===== config.mk =====
export PLATFORM = asap7
export DESIGN_NAME = auto_load_seq_ctrl
export DESIGN_NICKNAME = d
export VERILOG_FILES = /design/src/rtl/auto_load_pkg.sv /design/src/rtl/al_watchdog.sv /design/src/rtl/auto_load_seq_ctrl.sv
export SDC_FILE = /design/constraint.sdc
export NUM_CORES = 1
export LEC_CHECK = 0
export ABC_AREA = 1
export BUFFER_PORTS_ARGS = -buffer_cell BUFx3_ASAP7_75t_R
export CELL_PAD_IN_SITES_DETAIL_PLACEMENT = 1
export CELL_PAD_IN_SITES_GLOBAL_PLACEMENT = 1
export CORE_MARGIN = 2
export CORE_UTILIZATION = 52
export CORNER = BC
export CTS_CLUSTER_DIAMETER = 30
export DETAILED_ROUTE_END_ITERATION = 6
export PLACE_DENSITY = 0.95
export SLEW_MARGIN = 20
export SYNTH_ARGS = -nofsm -noshare
export SYNTH_HDL_FRONTEND = slang
export SYNTH_HIERARCHICAL = 1
export SYNTH_MINIMUM_KEEP_SIZE = 0
export SYNTH_SLANG_ARGS = --single-unit

===== constraint.sdc =====
# times in ps, capacitances in fF
create_clock -name CLK -period 440 [get_ports CLK]
set_input_delay 44 -clock CLK [delete_from_list [all_inputs] [get_ports CLK]]
set_output_delay 44 -clock CLK [all_outputs]
set_load 3 [all_outputs]

===== src/rtl/auto_load_pkg.sv =====
// Shared definitions for the DCFEB auto-load sequence controller.
// Latency: n/a (types, constants and an elaboration-time helper only).
// Backpressure: n/a.
package auto_load_pkg;

    // Controller states; the 3-bit encoding is visible in debug captures.
    typedef enum logic [2:0] {
        ST_IDLE = 3'd0,
        ST_SYNC = 3'd1,
        ST_RUN  = 3'd2,
        ST_DONE = 3'd3,
        ST_FAIL = 3'd4
    } al_state_t;

    // Width of the saturating retry total reported to software.
    localparam int RETRY_TOT_W = 8;

    // Ceiling log2, used only on parameters at elaboration time.
    function automatic int clog2(input int value);
        int r;
        int v;
        r = 0;
        v = value - 1;
        while (v > 0) begin
            r = r + 1;
            v = v >>> 1;
        end
        return r;
    endfunction

endpackage


===== src/rtl/al_watchdog.sv =====
// Per-sequence watchdog: counts cycles while enabled, flags the all-ones count.
// Latency: tc is combinational from the count; the count moves one step per CLK.
// Backpressure: none; clr wins over en.
// Ports: CLK/RST_N clock and async active-low reset, clr zeroes the count,
//        en advances it, tc is high while enabled on the terminal count.
module al_watchdog #(
    parameter int TMO_W = 16
) (
    input  logic CLK,
    input  logic RST_N,
    input  logic clr,
    input  logic en,
    output logic tc
);

    logic [TMO_W-1:0] cnt;

    always_ff @(posedge CLK or negedge RST_N) begin
        if (!RST_N) begin
            cnt <= '0;
        end else if (clr) begin
            cnt <= '0;
        end else if (en) begin
            cnt <= cnt + TMO_W'(1);
        end
    end

    // Terminal when the 2^TMO_W-th enabled cycle is in progress.
    assign tc = en & (&cnt);

endmodule


===== src/rtl/auto_load_seq_ctrl.sv =====
// Multi-sequence auto-load controller: SYNC hold, RUN with watchdog, bounded retries, DONE/FAIL.
// Latency: all outputs registered from the next state, changing on the same edge as the state.
// Backpressure: waits indefinitely on AL_DATA_RDY in IDLE and REARM in DONE/FAIL; RUN is watchdog-bounded.
// Ports: AL_DATA_RDY/SEQ_DONE/SEQ_ERR/REARM in; CLR_ADDR, SYNC, START_AL, USE_AL_DATA,
//        SEQ_SEL, AL_DONE, AL_FAIL, RETRY_TOT out to the I2C sequencer and status.
module auto_load_seq_ctrl
    import auto_load_pkg::*;
#(
    parameter  int NSEQ      = 4,
    parameter  int SYNC_CYC  = 1,
    parameter  int TMO_W     = 16,
    parameter  int MAX_RETRY = 2,
    localparam int SEQ_W     = (NSEQ > 1) ? clog2(NSEQ) : 1
) (
    input  logic                   CLK,
    input  logic                   RST_N,
    input  logic                   AL_DATA_RDY,
    input  logic                   SEQ_DONE,
    input  logic                   SEQ_ERR,
    input  logic                   REARM,
    output logic                   CLR_ADDR,
    output logic                   SYNC,
    output logic                   START_AL,
    output logic                   USE_AL_DATA,
    output logic [SEQ_W-1:0]       SEQ_SEL,
    output logic                   AL_DONE,
    output logic                   AL_FAIL,
    output logic [RETRY_TOT_W-1:0] RETRY_TOT
);

    localparam logic [SEQ_W-1:0] LAST_SEQ  = SEQ_W'(NSEQ - 1);
    localparam logic [3:0]       SYNC_LAST = 4'(SYNC_CYC - 1);
    localparam logic [2:0]       RETRY_MAX = 3'(MAX_RETRY);

    al_state_t              state, state_nxt;
    logic [3:0]             sync_cnt, sync_cnt_nxt;
    logic [2:0]             retry, retry_nxt;
    logic [SEQ_W-1:0]       seq_sel_nxt;
    logic [RETRY_TOT_W-1:0] retry_tot_nxt;
    logic                   run_err;
    logic                   wd_tc;
    logic                   clr_addr_nxt, sync_nxt, start_al_nxt, use_al_data_nxt;
    logic                   al_done_nxt, al_fail_nxt;

    al_watchdog #(.TMO_W(TMO_W)) u_watchdog (
        .CLK   (CLK),
        .RST_N (RST_N),
        .clr   (state != ST_RUN),
        .en    (state == ST_RUN),
        .tc    (wd_tc)
    );

    // State, counters and registered outputs.
    always_ff @(posedge CLK or negedge RST_N) begin
        if (!RST_N) begin
            state       <= ST_IDLE;
            sync_cnt    <= '0;
            retry       <= '0;
            SEQ_SEL     <= '0;
            RETRY_TOT   <= '0;
            CLR_ADDR    <= 1'b0;
            SYNC        <= 1'b0;
            START_AL    <= 1'b0;
            USE_AL_DATA <= 1'b0;
            AL_DONE     <= 1'b0;
            AL_FAIL     <= 1'b0;
        end else begin
            state       <= state_nxt;
            sync_cnt    <= sync_cnt_nxt;
            retry       <= retry_nxt;
            SEQ_SEL     <= seq_sel_nxt;
            RETRY_TOT   <= retry_tot_nxt;
            CLR_ADDR    <= clr_addr_nxt;
            SYNC        <= sync_nxt;
            START_AL    <= start_al_nxt;
            USE_AL_DATA <= use_al_data_nxt;
            AL_DONE     <= al_done_nxt;
            AL_FAIL     <= al_fail_nxt;
        end
    end

    // Next state and counter updates.
    always_comb begin
        state_nxt     = state;
        sync_cnt_nxt  = '0;       // hold counter only runs inside SYNC
        retry_nxt     = retry;
        seq_sel_nxt   = SEQ_SEL;
        retry_tot_nxt = RETRY_TOT;
        run_err       = 1'b0;
        case (state)
            ST_IDLE: begin
                if (AL_DATA_RDY) begin
                    state_nxt     = ST_SYNC;
                    seq_sel_nxt   = '0;
                    retry_nxt     = '0;
                    retry_tot_nxt = '0;
                end
            end
            ST_SYNC: begin
                if (sync_cnt == SYNC_LAST) begin
                    state_nxt = ST_RUN;
                end else begin
                    sync_cnt_nxt = sync_cnt + 4'd1;
                end
            end
            ST_RUN: begin
                // Error beats completion; completion beats the watchdog.
                if (SEQ_ERR) begin
                    run_err = 1'b1;
                end else if (SEQ_DONE) begin
                    if (SEQ_SEL == LAST_SEQ) begin
                        state_nxt = ST_DONE;
                    end else begin
                        seq_sel_nxt = SEQ_SEL + SEQ_W'(1);
                        retry_nxt   = '0;
                        state_nxt   = ST_SYNC;
                    end
                end else if (wd_tc) begin
                    run_err = 1'b1;
                end
                if (run_err) begin
                    if (retry < RETRY_MAX) begin
                        retry_nxt = retry + 3'd1;
                        if (RETRY_TOT != '1) begin
                            retry_tot_nxt = RETRY_TOT + RETRY_TOT_W'(1);
                        end
                        state_nxt = ST_SYNC;
                    end else begin
                        state_nxt = ST_FAIL;
                    end
                end
            end
            ST_DONE, ST_FAIL: begin
                if (REARM) begin
                    state_nxt = ST_IDLE;
                end
            end
            default: begin
                state_nxt = ST_IDLE;
            end
        endcase
    end

    // Output decode from the next state so outputs move with the state edge.
    always_comb begin
        clr_addr_nxt    = (state_nxt == ST_IDLE) || (state_nxt == ST_DONE) || (state_nxt == ST_FAIL);
        sync_nxt        = (state_nxt == ST_SYNC);
        start_al_nxt    = (state_nxt == ST_RUN);
        use_al_data_nxt = (state_nxt == ST_SYNC) || (state_nxt == ST_RUN);
        al_done_nxt     = (state_nxt == ST_DONE);
        al_fail_nxt     = (state_nxt == ST_FAIL);
    end

endmodule


==> impl_metrics.tcl, run 1 <==
set metrics [dict create \
    status "completed" \
    die_x_um 12.5 \
    grt_remaining_overflow 0 \
    cts_resized 0 \
    synth_warnings 33 \
    drtAntennaViolNets 0 \
    tightest_slew_ps 101 \
    cts_root_buf "BUFx2" \
    crit_type "flop to flop" \
    area_growth_pct 16.4 \
    m2_usage 0.120 \
    cp_num_buf_inv 2 \
    ir_drop_v 0.00234 \
    synth_area_leader_cell "DFFASRHQNx1" \
    critPathArrivalTime_ps 319 \
    leakage_nw 20.0 \
    rsz0062_at_grt "false" \
    hold_viol_final 0 \
    synth-main-ff-cell "DFFASRHQNx1" \
    power_switching_w 0.000213 \
    die_y_um 12.5 \
    grt.m4_usage 0.0156 \
    p_total_w 0.000463 \
    period_share 0.663 \
    power_density_nw_per_um2 10600 \
    worst_path_most_repeated_cell "NAND2x1" \
    finalCriticalPeriod_ps 292 \
    gp_congestion 0.557 \
    grt_pass1_wl_mm 1.17 \
    grt_start_max_net_pins 42 \
    finClkSkew_ps 3.52 \
    combPwrFrac 0.489 \
    path_clk_slew_ps 29 \
    io_buffers 21 \
    p_int_w 0.000250 \
    ioPinCount 22 \
    fmax_mhz 3430 \
    cts_tree "done" \
    htreeDepth 2 \
    max_cap_violations 0 \
    syn_area_per_cell_um2 0.133 \
    initial_utilization 0.548 \
    clockBufferDepth 2 \
    path_delay_family "simple AND/OR/NAND/NOR gates" \
    cts_sinks 41 \
    power.clock.fraction 0.210 \
    vias 2396 \
    ys_ff_latch 41 \
    post-place-ws_ps 155 \
    num_rows 30 \
    postSynthCellCount 281 \
    wl_per_cell_um 1.75 \
    relSlewSlack 0.684 \
    crit_chain "NAND3x2, INVx8, AND5x1, NOR2x1, NOR2x1, NAND2x1, INVx1, AOI21x1, NAND2x1, NAND2x1" \
    slowest_delay_ps 63 \
    yosysMostFrequentCell "NAND2x1" \
    setup_viol 0 \
    fillCellCount 540 \
    synth_area_um2 37.4 \
    ys_top_cells_by_area "DFFASRHQNx1, NAND2x1, NOR2x1" \
    track_usage 0.0580 \
    grtUsagem3 0.132 \
    drv_slew 0 \
    postCtsSetupRepairBufs 0 \
    place_hpwl_um 557 \
    drive_gt1_frac 0.190 \
    slowest_stage "DFFASRHQNx1" \
    setup_ws_ps 148 \
    cts-hold-fix-buffers 0 \
    async_flop_share 1.00 \
    grt.busiest_layer "M3" \
    worstSetupEndpointType "flop" \
    remaining_drc_errors 0 \
    ys_seq_area_frac 0.416 \
    antenna_cells 0 \
    hp-class "input pin to async pin" \
    synth_common_cells "NAND2x1, NOR2x1, DFFASRHQNx1, INVx1, AND2x2" \
    fin_nets 353 \
    first_pass_iters 2 \
    swShare 0.460 \
    fin_util 0.638 \
    critPathLaunchType "flop" \
    die_area_um2 156 \
    clk_latency_ps 40 \
    synth_top_area_frac 0.416 \
    drt-initial-drc-count 73 \
    grt_pass1_vias 2433 \
    tns_ps 0 \
    cts-buffers-inserted 5 \
    seqPwrFrac 0.300 \
    multi_input_area_um2 19.6 \
    area.sequential_um2 15.5 \
    wl_um 712 \
    worst_hold_slack_ps 10.2 \
    cp_max_fo 13 \
    worstPathRequired_ps 467 \
    vias_per_cell 5.87 \
    yosysUniqueCellTypes 25 \
    core_area_um2 68.2 \
]
==> placed cells by master (no fill, tap or decap), drive strengths merged <==
master     count
NAND2         70
NOR2          53
INV           44
DFFASRHQN     41
TIEHI         41
BUF           28
AND2          14
AND3          11
OAI21         11
AOI21         10
NAND3          9
AO21           6
XOR2           2
XNOR2          2
OA21           2
AO32           1
OAI22          1
AND5           1
NOR3           1
==> area by class of cell <==
cell class                      count  share of cell area
Multi-Input combinational cell    194               0.450
Sequential cell                    41               0.357
Inverter                           43              0.0479
Timing Repair Buffer               21              0.0422
Tie cell                           41              0.0412
Tap cell                           60              0.0402
Clock buffer                        7              0.0191
Clock inverter                      1             0.00201
==> flip-flops by register name, summed over array words and instances (netlist names), 2 cells and up <==
register and flops:
RETRY_TOT 8, SEQ_SEL 2, retry 3, state 2, sync_cnt 4, u_watchdog/cnt 16
==> routing by layer <==
layer,up-vias,routed length [um]
M1,944,-
M4,19,40
M2,1351,262
M5,0,10
M7,-,0
M6,0,0
M3,82,399
==> path summary, 6_finish.rpt <==
path | start | end | slack (ps) | depth (start not counted)
max | AL_FAIL | RETRY_TOT[0] | 148 | 10
min | RST_N | RETRY_TOT[1] | 10 | 1
max reg2reg | AL_FAIL | RETRY_TOT[0] | 148 | 10
min reg2reg | retry[1] | retry[1] | 39 | 1
max in group asynchronous | RST_N | USE_AL_DATA | 402 | 1
min in group CLK | REARM | AL_FAIL | 22 | 3
==> cells by family after synthesis <==
group	count (synthesis)	share of synthesized area
AOI/OAI and AO/OA	31	0.0921
xor gates and xnor gates	4	0.0172
buffers and inverters	44	0.0577
DFF	41	0.416
other	2	0.00234
and+or+nand+nor	159	0.415
==> through the flow <==
step | std cells | area [um2]
after global placement | 400 | 42.6
after floorplan | 320 | 39.1
final | 408 | 43.5
after CTS | 408 | 43.5
after detailed placement | 400 | 42.6
after global routing | 408 | 43.5
==> power by group through the flow <==
stage / logic [W] / registers, W / clock network (W)
2_1_floorplan: 0.000185 / 0.000140 / 0
3_3_place_gp: 0.000224 / 0.000142 / 0
3_5_place_dp: 0.000228 / 0.000142 / 0
4_1_cts: 0.000228 / 0.000139 / 0.0000979
5_1_grt: 0.000238 / 0.000140 / 0.000101
6_report: 0.000227 / 0.000139 / 0.0000973
(Power assumes the default switching activity.)
==> inputs of run 2 (changes only) <==
--- a/config.mk
+++ b/config.mk
@@ -5,16 +5,16 @@
 export SDC_FILE = /design/constraint.sdc
 export NUM_CORES = 1
 export LEC_CHECK = 0
-export ABC_AREA = 1
+export ABC_AREA = 0
 export BUFFER_PORTS_ARGS = -buffer_cell BUFx3_ASAP7_75t_R
 export CELL_PAD_IN_SITES_DETAIL_PLACEMENT = 1
 export CELL_PAD_IN_SITES_GLOBAL_PLACEMENT = 1
 export CORE_MARGIN = 2
-export CORE_UTILIZATION = 52
+export CORE_UTILIZATION = 48
 export CORNER = BC
 export CTS_CLUSTER_DIAMETER = 30
 export DETAILED_ROUTE_END_ITERATION = 6
-export PLACE_DENSITY = 0.95
+export PLACE_DENSITY = 0.91
 export SLEW_MARGIN = 20
 export SYNTH_ARGS = -nofsm -noshare
 export SYNTH_HDL_FRONTEND = slang
==> constraint.sdc (replaced) <==
# times in ps, capacitances in fF
create_clock -name CLK -period 290 [get_ports CLK]
set_input_delay 29 -clock CLK [delete_from_list [all_inputs] [get_ports CLK]]
set_output_delay 29 -clock CLK [all_outputs]
set_load 3 [all_outputs]
==> run 2 against run 1 <==
Clock skew up 0.22 ps. Non-clock buffer count up 11. Worst setup slack worse by 140 ps. Final cell count down 11%. Flip-flop and latch count unchanged. Critical path depth up 2. Critical endpoint is now RETRY_TOT[4]. Global-route usage down 0.64 points. Clock power up 47%.
==> impl_metrics.tcl, run 2 <==
set metrics [dict create \
    synth-main-ff-cell "DFFASRHQNx1" \
    cts-buffers-inserted 5 \
    combPwrFrac 0.473 \
    vias 2303 \
    cts_sinks 41 \
    initial_utilization 0.502 \
    cp_max_fo 9 \
    final_cell_mix "DFFASRHQNx1, TIEHIx1, INVx1" \
    finalCriticalPeriod_ps 283 \
    tightest_slew_ps 95.3 \
    ir_drop_v 0.00365 \
    worstPathRequired_ps 317 \
    yosysUniqueCellTypes 37 \
    grt_pass1_wl_mm 1.04 \
    wl_per_cell_um 1.73 \
    regMostFlops "u_watchdog/cnt" \
    place_hpwl_um 480 \
    hold_viol_final 0 \
    gp_congestion 0.548 \
    synth_area_leader_cell "DFFASRHQNx1" \
    grt_remaining_overflow 0 \
    drt-initial-drc-count 108 \
    largest_registers "u_watchdog/cnt (16), RETRY_TOT (8), sync_cnt (4)" \
    critPathLaunchType "flop" \
    htreeDepth 2 \
    setup_viol 0 \
    max_cap_violations 0 \
    drt-m2-wl_um 245 \
    fmax_mhz 3530 \
    ioPinCount 22 \
    period_share 0.977 \
    seqPwrFrac 0.317 \
    io_buffers 21 \
    power.clock.fraction 0.210 \
    postLayoutCellArea_um2 39.9 \
    drive_gt1_frac 0.297 \
    leakage_nw 19.2 \
    cts_tree "done" \
    m3_wirelength_um 326 \
    fillCellCount 486 \
    ys_top_cells_by_area "DFFASRHQNx1, AND3x1, INVx1" \
    grt_pass1_vias 2151 \
    grt_start_max_net_pins 42 \
    tns_ps 0 \
    dpl-instance-area_um2 38.8 \
    timing.critical_path.from "AL_FAIL" \
    remaining_drc_errors 0 \
    ys_ff_latch 41 \
    postSynthCellCount 233 \
    reg2reg_from "AL_FAIL" \
    finClkSkew_ps 3.74 \
    syn_area_per_cell_um2 0.145 \
    rsz0062_at_grt "false" \
    die_x_um 12.4 \
    first_pass_iters 3 \
    drtAntennaViolNets 0 \
    async_flop_share 1.00 \
    p_int_w 0.000402 \
    power_switching_w 0.000281 \
    ys_seq_area_frac 0.460 \
    critPathArrivalTime_ps 311 \
    crit_type "flop to flop" \
    die_area_um2 154 \
    status "completed" \
    relSlewSlack 0.702 \
    fin_nets 308 \
    clk_latency_ps 40 \
    wl_um 629 \
    dp.cells 352 \
    drv_slew 0 \
    track_usage 0.0516 \
    worstRegToRegCells 12 \
    area_growth_pct 18.1 \
    cts_root_buf "BUFx2" \
    hp-class "input pin to async pin" \
    worstSetupEndpointType "flop" \
    synth_top_area_frac 0.460 \
    swShare 0.411 \
    die_y_um 12.4 \
    synth_warnings 33 \
    largest_reg_flops 16 \
    yosysMostFrequentCell "DFFASRHQNx1" \
    antenna_cells 0 \
    instances_no_fill 363 \
    synth_common_cells "DFFASRHQNx1, INVx1, AND3x1, NOR2x1" \
    synth_area_um2 33.8 \
    path_clk_slew_ps 28 \
    cts_resized 0 \
    core_area_um2 67.4 \
    power_density_nw_per_um2 17100 \
    num_rows 30 \
    vias_per_cell 6.34 \
    wl_m4_um 41 \
    clockBufferDepth 2 \
]
## run 2: layer usage
layer	share of wire	track usage	up-vias
M1	-	-	887
M2	0.39	0.114	1290
M3	0.52	0.107	108
M5	0.024	0.0150	0
M7	0	0	-
M6	0	0	0
M4	0.065	0.0149	18
## run 2: final timing paths
check / to / slack (ps)
worst max-delay path: RETRY_TOT[4] / 7
worst min-delay path: RETRY_TOT[3] / 8
worst max register to register: RETRY_TOT[4] / 7
worst min register to register: SEQ_SEL[0] / 42
max in group asynchronous: AL_DONE / 256
min in group CLK: SEQ_SEL[0] / 13
## run 2: cell type report
class	instances	area [um2]	area share
Clock buffer	8	0.904	0.0227
Inverter	37	1.85	0.0464
Multi-Input combinational cell	144	15.2	0.382
Sequential cell	41	15.5	0.389
Tap cell	60	1.75	0.0438
Tie cell	41	1.79	0.0449
Timing Repair Buffer	32	2.83	0.0709
## run 2: worst max-delay path: stages (launching register included)
cell and delay (ps):
DFFASRHQNx1 54, INVx4 8, OR3x2 32, INVx8 10, INVx4 6, OR3x1 22, OR5x1 29, INVx2 10
AO21x2 22, AND4x1 26, BUFx6f 17, AND3x1 19, AO21x2 13
## run 2: cells by family (layout without fill, tap and decap cells)
kind of cell	Yosys count	count (layout)	synth area share
buffers and inverters	46	77	0.0871
AO/OA/AOI/OAI	41	41	0.149
XOR/XNOR	7	7	0.0336
AND/OR/NAND/NOR	96	96	0.267
flip-flops	41	41	0.460
other	2	41	0.00259
## run 2: what timing repair did
action | in CTS | in global routing
endpoints found under the setup margin | 0 | 6
endpoints found under the hold margin | 14 | 1
hold buffers | 1 | 1
setup buffers | 0 | 1
## run 2: through the flow
| stage | setup WS, ps | power, W | hold WS (ps) | utilization |
|---|---|---|---|---|
| global placement | 12.6 | 0.000538 | 40.5 | 0.576 |
| floorplan | -5.78 | 0.000487 | 12.1 | - |
| finish | 6.59 | 0.000684 | 8.30 | 0.592 |
| detailed placement | 8.75 | 0.000541 | 40.4 | 0.576 |
| CTS | 4.09 | 0.000683 | 2.60 | 0.590 |
| global route | 0.109 | 0.000710 | 6.35 | 0.592 |
## run 2: power groups by stage
stage	clock network, W	logic (W)	registers [W]
5_1_grt	0.000152	0.000339	0.000219
3_3_place_gp	0	0.000316	0.000222
3_5_place_dp	0	0.000319	0.000222
6_report	0.000143	0.000323	0.000217
4_1_cts	0.000145	0.000320	0.000217
2_1_floorplan	0	0.000266	0.000222
==> inputs of run 3 (changes only) <==
--- a/config.mk
+++ b/config.mk
@@ -9,12 +9,12 @@
 export BUFFER_PORTS_ARGS = -buffer_cell BUFx3_ASAP7_75t_R
 export CELL_PAD_IN_SITES_DETAIL_PLACEMENT = 1
 export CELL_PAD_IN_SITES_GLOBAL_PLACEMENT = 1
-export CORE_MARGIN = 2
+export CORE_MARGIN = 1
 export CORE_UTILIZATION = 48
 export CORNER = BC
 export CTS_CLUSTER_DIAMETER = 30
 export DETAILED_ROUTE_END_ITERATION = 6
-export PLACE_DENSITY = 0.91
+export PLACE_DENSITY_LB_ADDON = 0.1
 export SLEW_MARGIN = 20
 export SYNTH_ARGS = -nofsm -noshare
 export SYNTH_HDL_FRONTEND = slang
==> run 3 against run 2 <==
Final cell count rose by 1.4%. Largest cell class unchanged. Fmax fell by 0.70%. Combinational power rose by 4%. Design area rose by 0.80%. Clock power fell by 17%.
==> impl_metrics.tcl, run 3 (same netlist as run 2, synthesis figures left out) <==
set metrics [dict create \
    initial_utilization 0.502 \
    area_growth_pct 19.0 \
    htreeDepth 2 \
    r2r_slack_ps 5 \
    cts_root_buf "BUFx2" \
    min_to "SEQ_SEL[0]" \
    hp-class "input pin to flop" \
    drive_gt1_frac 0.308 \
    wl_per_cell_um 1.73 \
    tightest_slew_ps 99.1 \
    leakage_nw 19.7 \
    die_area_um2 108 \
    fillCellCount 512 \
    regMostFlops "u_watchdog/cnt" \
    vias 2345 \
    cts-buffers-inserted 5 \
    path_clk_slew_ps 27 \
    worstSetupEndpointType "flop" \
    grt_pass1_wl_mm 1.03 \
    antenna_cells 0 \
    crit_type "flop to flop" \
    die_y_um 10.4 \
    cp_max_fo 5 \
    fmax_mhz 3500 \
    vias_per_cell 6.37 \
    ir_drop_v 0.00413 \
    place_hpwl_um 477 \
    die_x_um 10.4 \
    largest_reg_flops 16 \
    finalCriticalPeriod_ps 285 \
    worstRegToRegCells 12 \
    fin_nets 314 \
    tns_ps 0 \
    clk_latency_ps 40 \
    power_density_nw_per_um2 16700 \
    first_pass_iters 3 \
    ioPinCount 22 \
    max_cap_violations 0 \
    track_usage 0.0734 \
    grt_remaining_overflow 0 \
    worstPathRequired_ps 318 \
    setup_viol 0 \
    relSlewSlack 0.690 \
    post-place-ws_ps 3.08 \
    grt_pass1_vias 2251 \
    status "completed" \
    core_area_um2 67.4 \
    io_buffers 21 \
    drtAntennaViolNets 0 \
    setup_ws_ps 4.60 \
    wl_um 638 \
    r2r-end "CLR_ADDR" \
    cts_tree "done" \
    grt_start_max_net_pins 42 \
    drv_slew 0 \
    fin_util 0.597 \
    critPathLaunchType "flop" \
    final_cell_mix "DFFASRHQNx1, TIEHIx1, BUFx3" \
    clockBufferDepth 2 \
    drt-initial-drc-count 61 \
    hold_depth 3 \
    remaining_drc_errors 0 \
    period_share 0.984 \
    cts_sinks 41 \
    num_rows 30 \
    rsz0062_at_grt "true" \
    min_from "SEQ_ERR" \
    largest_registers "u_watchdog/cnt (16), RETRY_TOT (8), sync_cnt (4)" \
    critPathArrivalTime_ps 314 \
    gp_congestion 0.528 \
    finClkSkew_ps 4.41 \
    reg2reg_from "state[0]" \
    hold_viol_final 0 \
]
[run 3: layout make-up]
type	count	area [um2]	area share
Timing Repair Buffer	38	3.37	0.0837
Clock inverter	1	0.0729	0.00181
Inverter	37	1.87	0.0464
Multi-Input combinational cell	144	15.2	0.379
Sequential cell	41	15.5	0.386
Tap cell	60	1.75	0.0435
Tie cell	41	1.79	0.0446
Clock buffer	6	0.598	0.0149
[run 3: report_power, final]
group / leakage, nW / switching [W] / internal (W) / total, W
logic: 15.0 / 0.000189 / 0.000146 / 0.000336
registers: 4.21 / 0.0000266 / 0.000192 / 0.000218
clock network: 0.495 / 0.0000694 / 0.0000487 / 0.000118
[run 3: metal layers]
| metal | vias to the layer above | track usage | wire length [um] |
|---|---|---|---|
| M4 | 19 | 0.0171 | 36 |
| M2 | 1338 | 0.163 | 246 |
| M7 | - | 0 | 0 |
| M1 | 898 | - | - |
| M5 | 0 | 0.0197 | 14 |
| M3 | 90 | 0.155 | 340 |
| M6 | 0 | 0 | 0 |
[run 3: worst max path at each step]
| stage | startpoint | slack (ps) | to |
|---|---|---|---|
| floorplan | AL_FAIL | -6 | USE_AL_DATA |
| finish | state[0] | 5 | CLR_ADDR |
| CTS | state[0] | 0.4 | CLR_ADDR |
| global route | state[0] | -2 | START_AL |
| detailed placement | state[0] | 3 | CLR_ADDR |
| global placement | state[0] | 6 | CLR_ADDR |
[run 3: what timing repair did]
action	CTS	global route
endpoints found under the hold margin	9	0
setup buffers	0	6
setup endpoints to repair	0	8
gates resized for setup	0	3
hold buffers	1	0
[run 3: worst max-delay path, stage by stage (launching register included)]
cell and delay, ps:
DFFASRHQNx1 49, INVx1 13, OR3x2 34, INVx8 8
INVx5 5, OR3x1 20, OR5x1 34, INVx2 10
AO21x2 21, AOI221x1 15, OR4x1 35, BUFx3 20
XNOR2x1 9
[run 3: stage by stage]
stage	hold WS, ps	power [W]	instances	instance area (um2)
detailed placement	40.1	0.000540	354	38.9
global placement	40.1	0.000536	354	38.9
floorplan	12.1	0.000487	272	35.6
finish	4.21	0.000672	368	40.2
CTS	4.23	0.000656	362	39.6
global route	3.29	0.000695	368	40.2
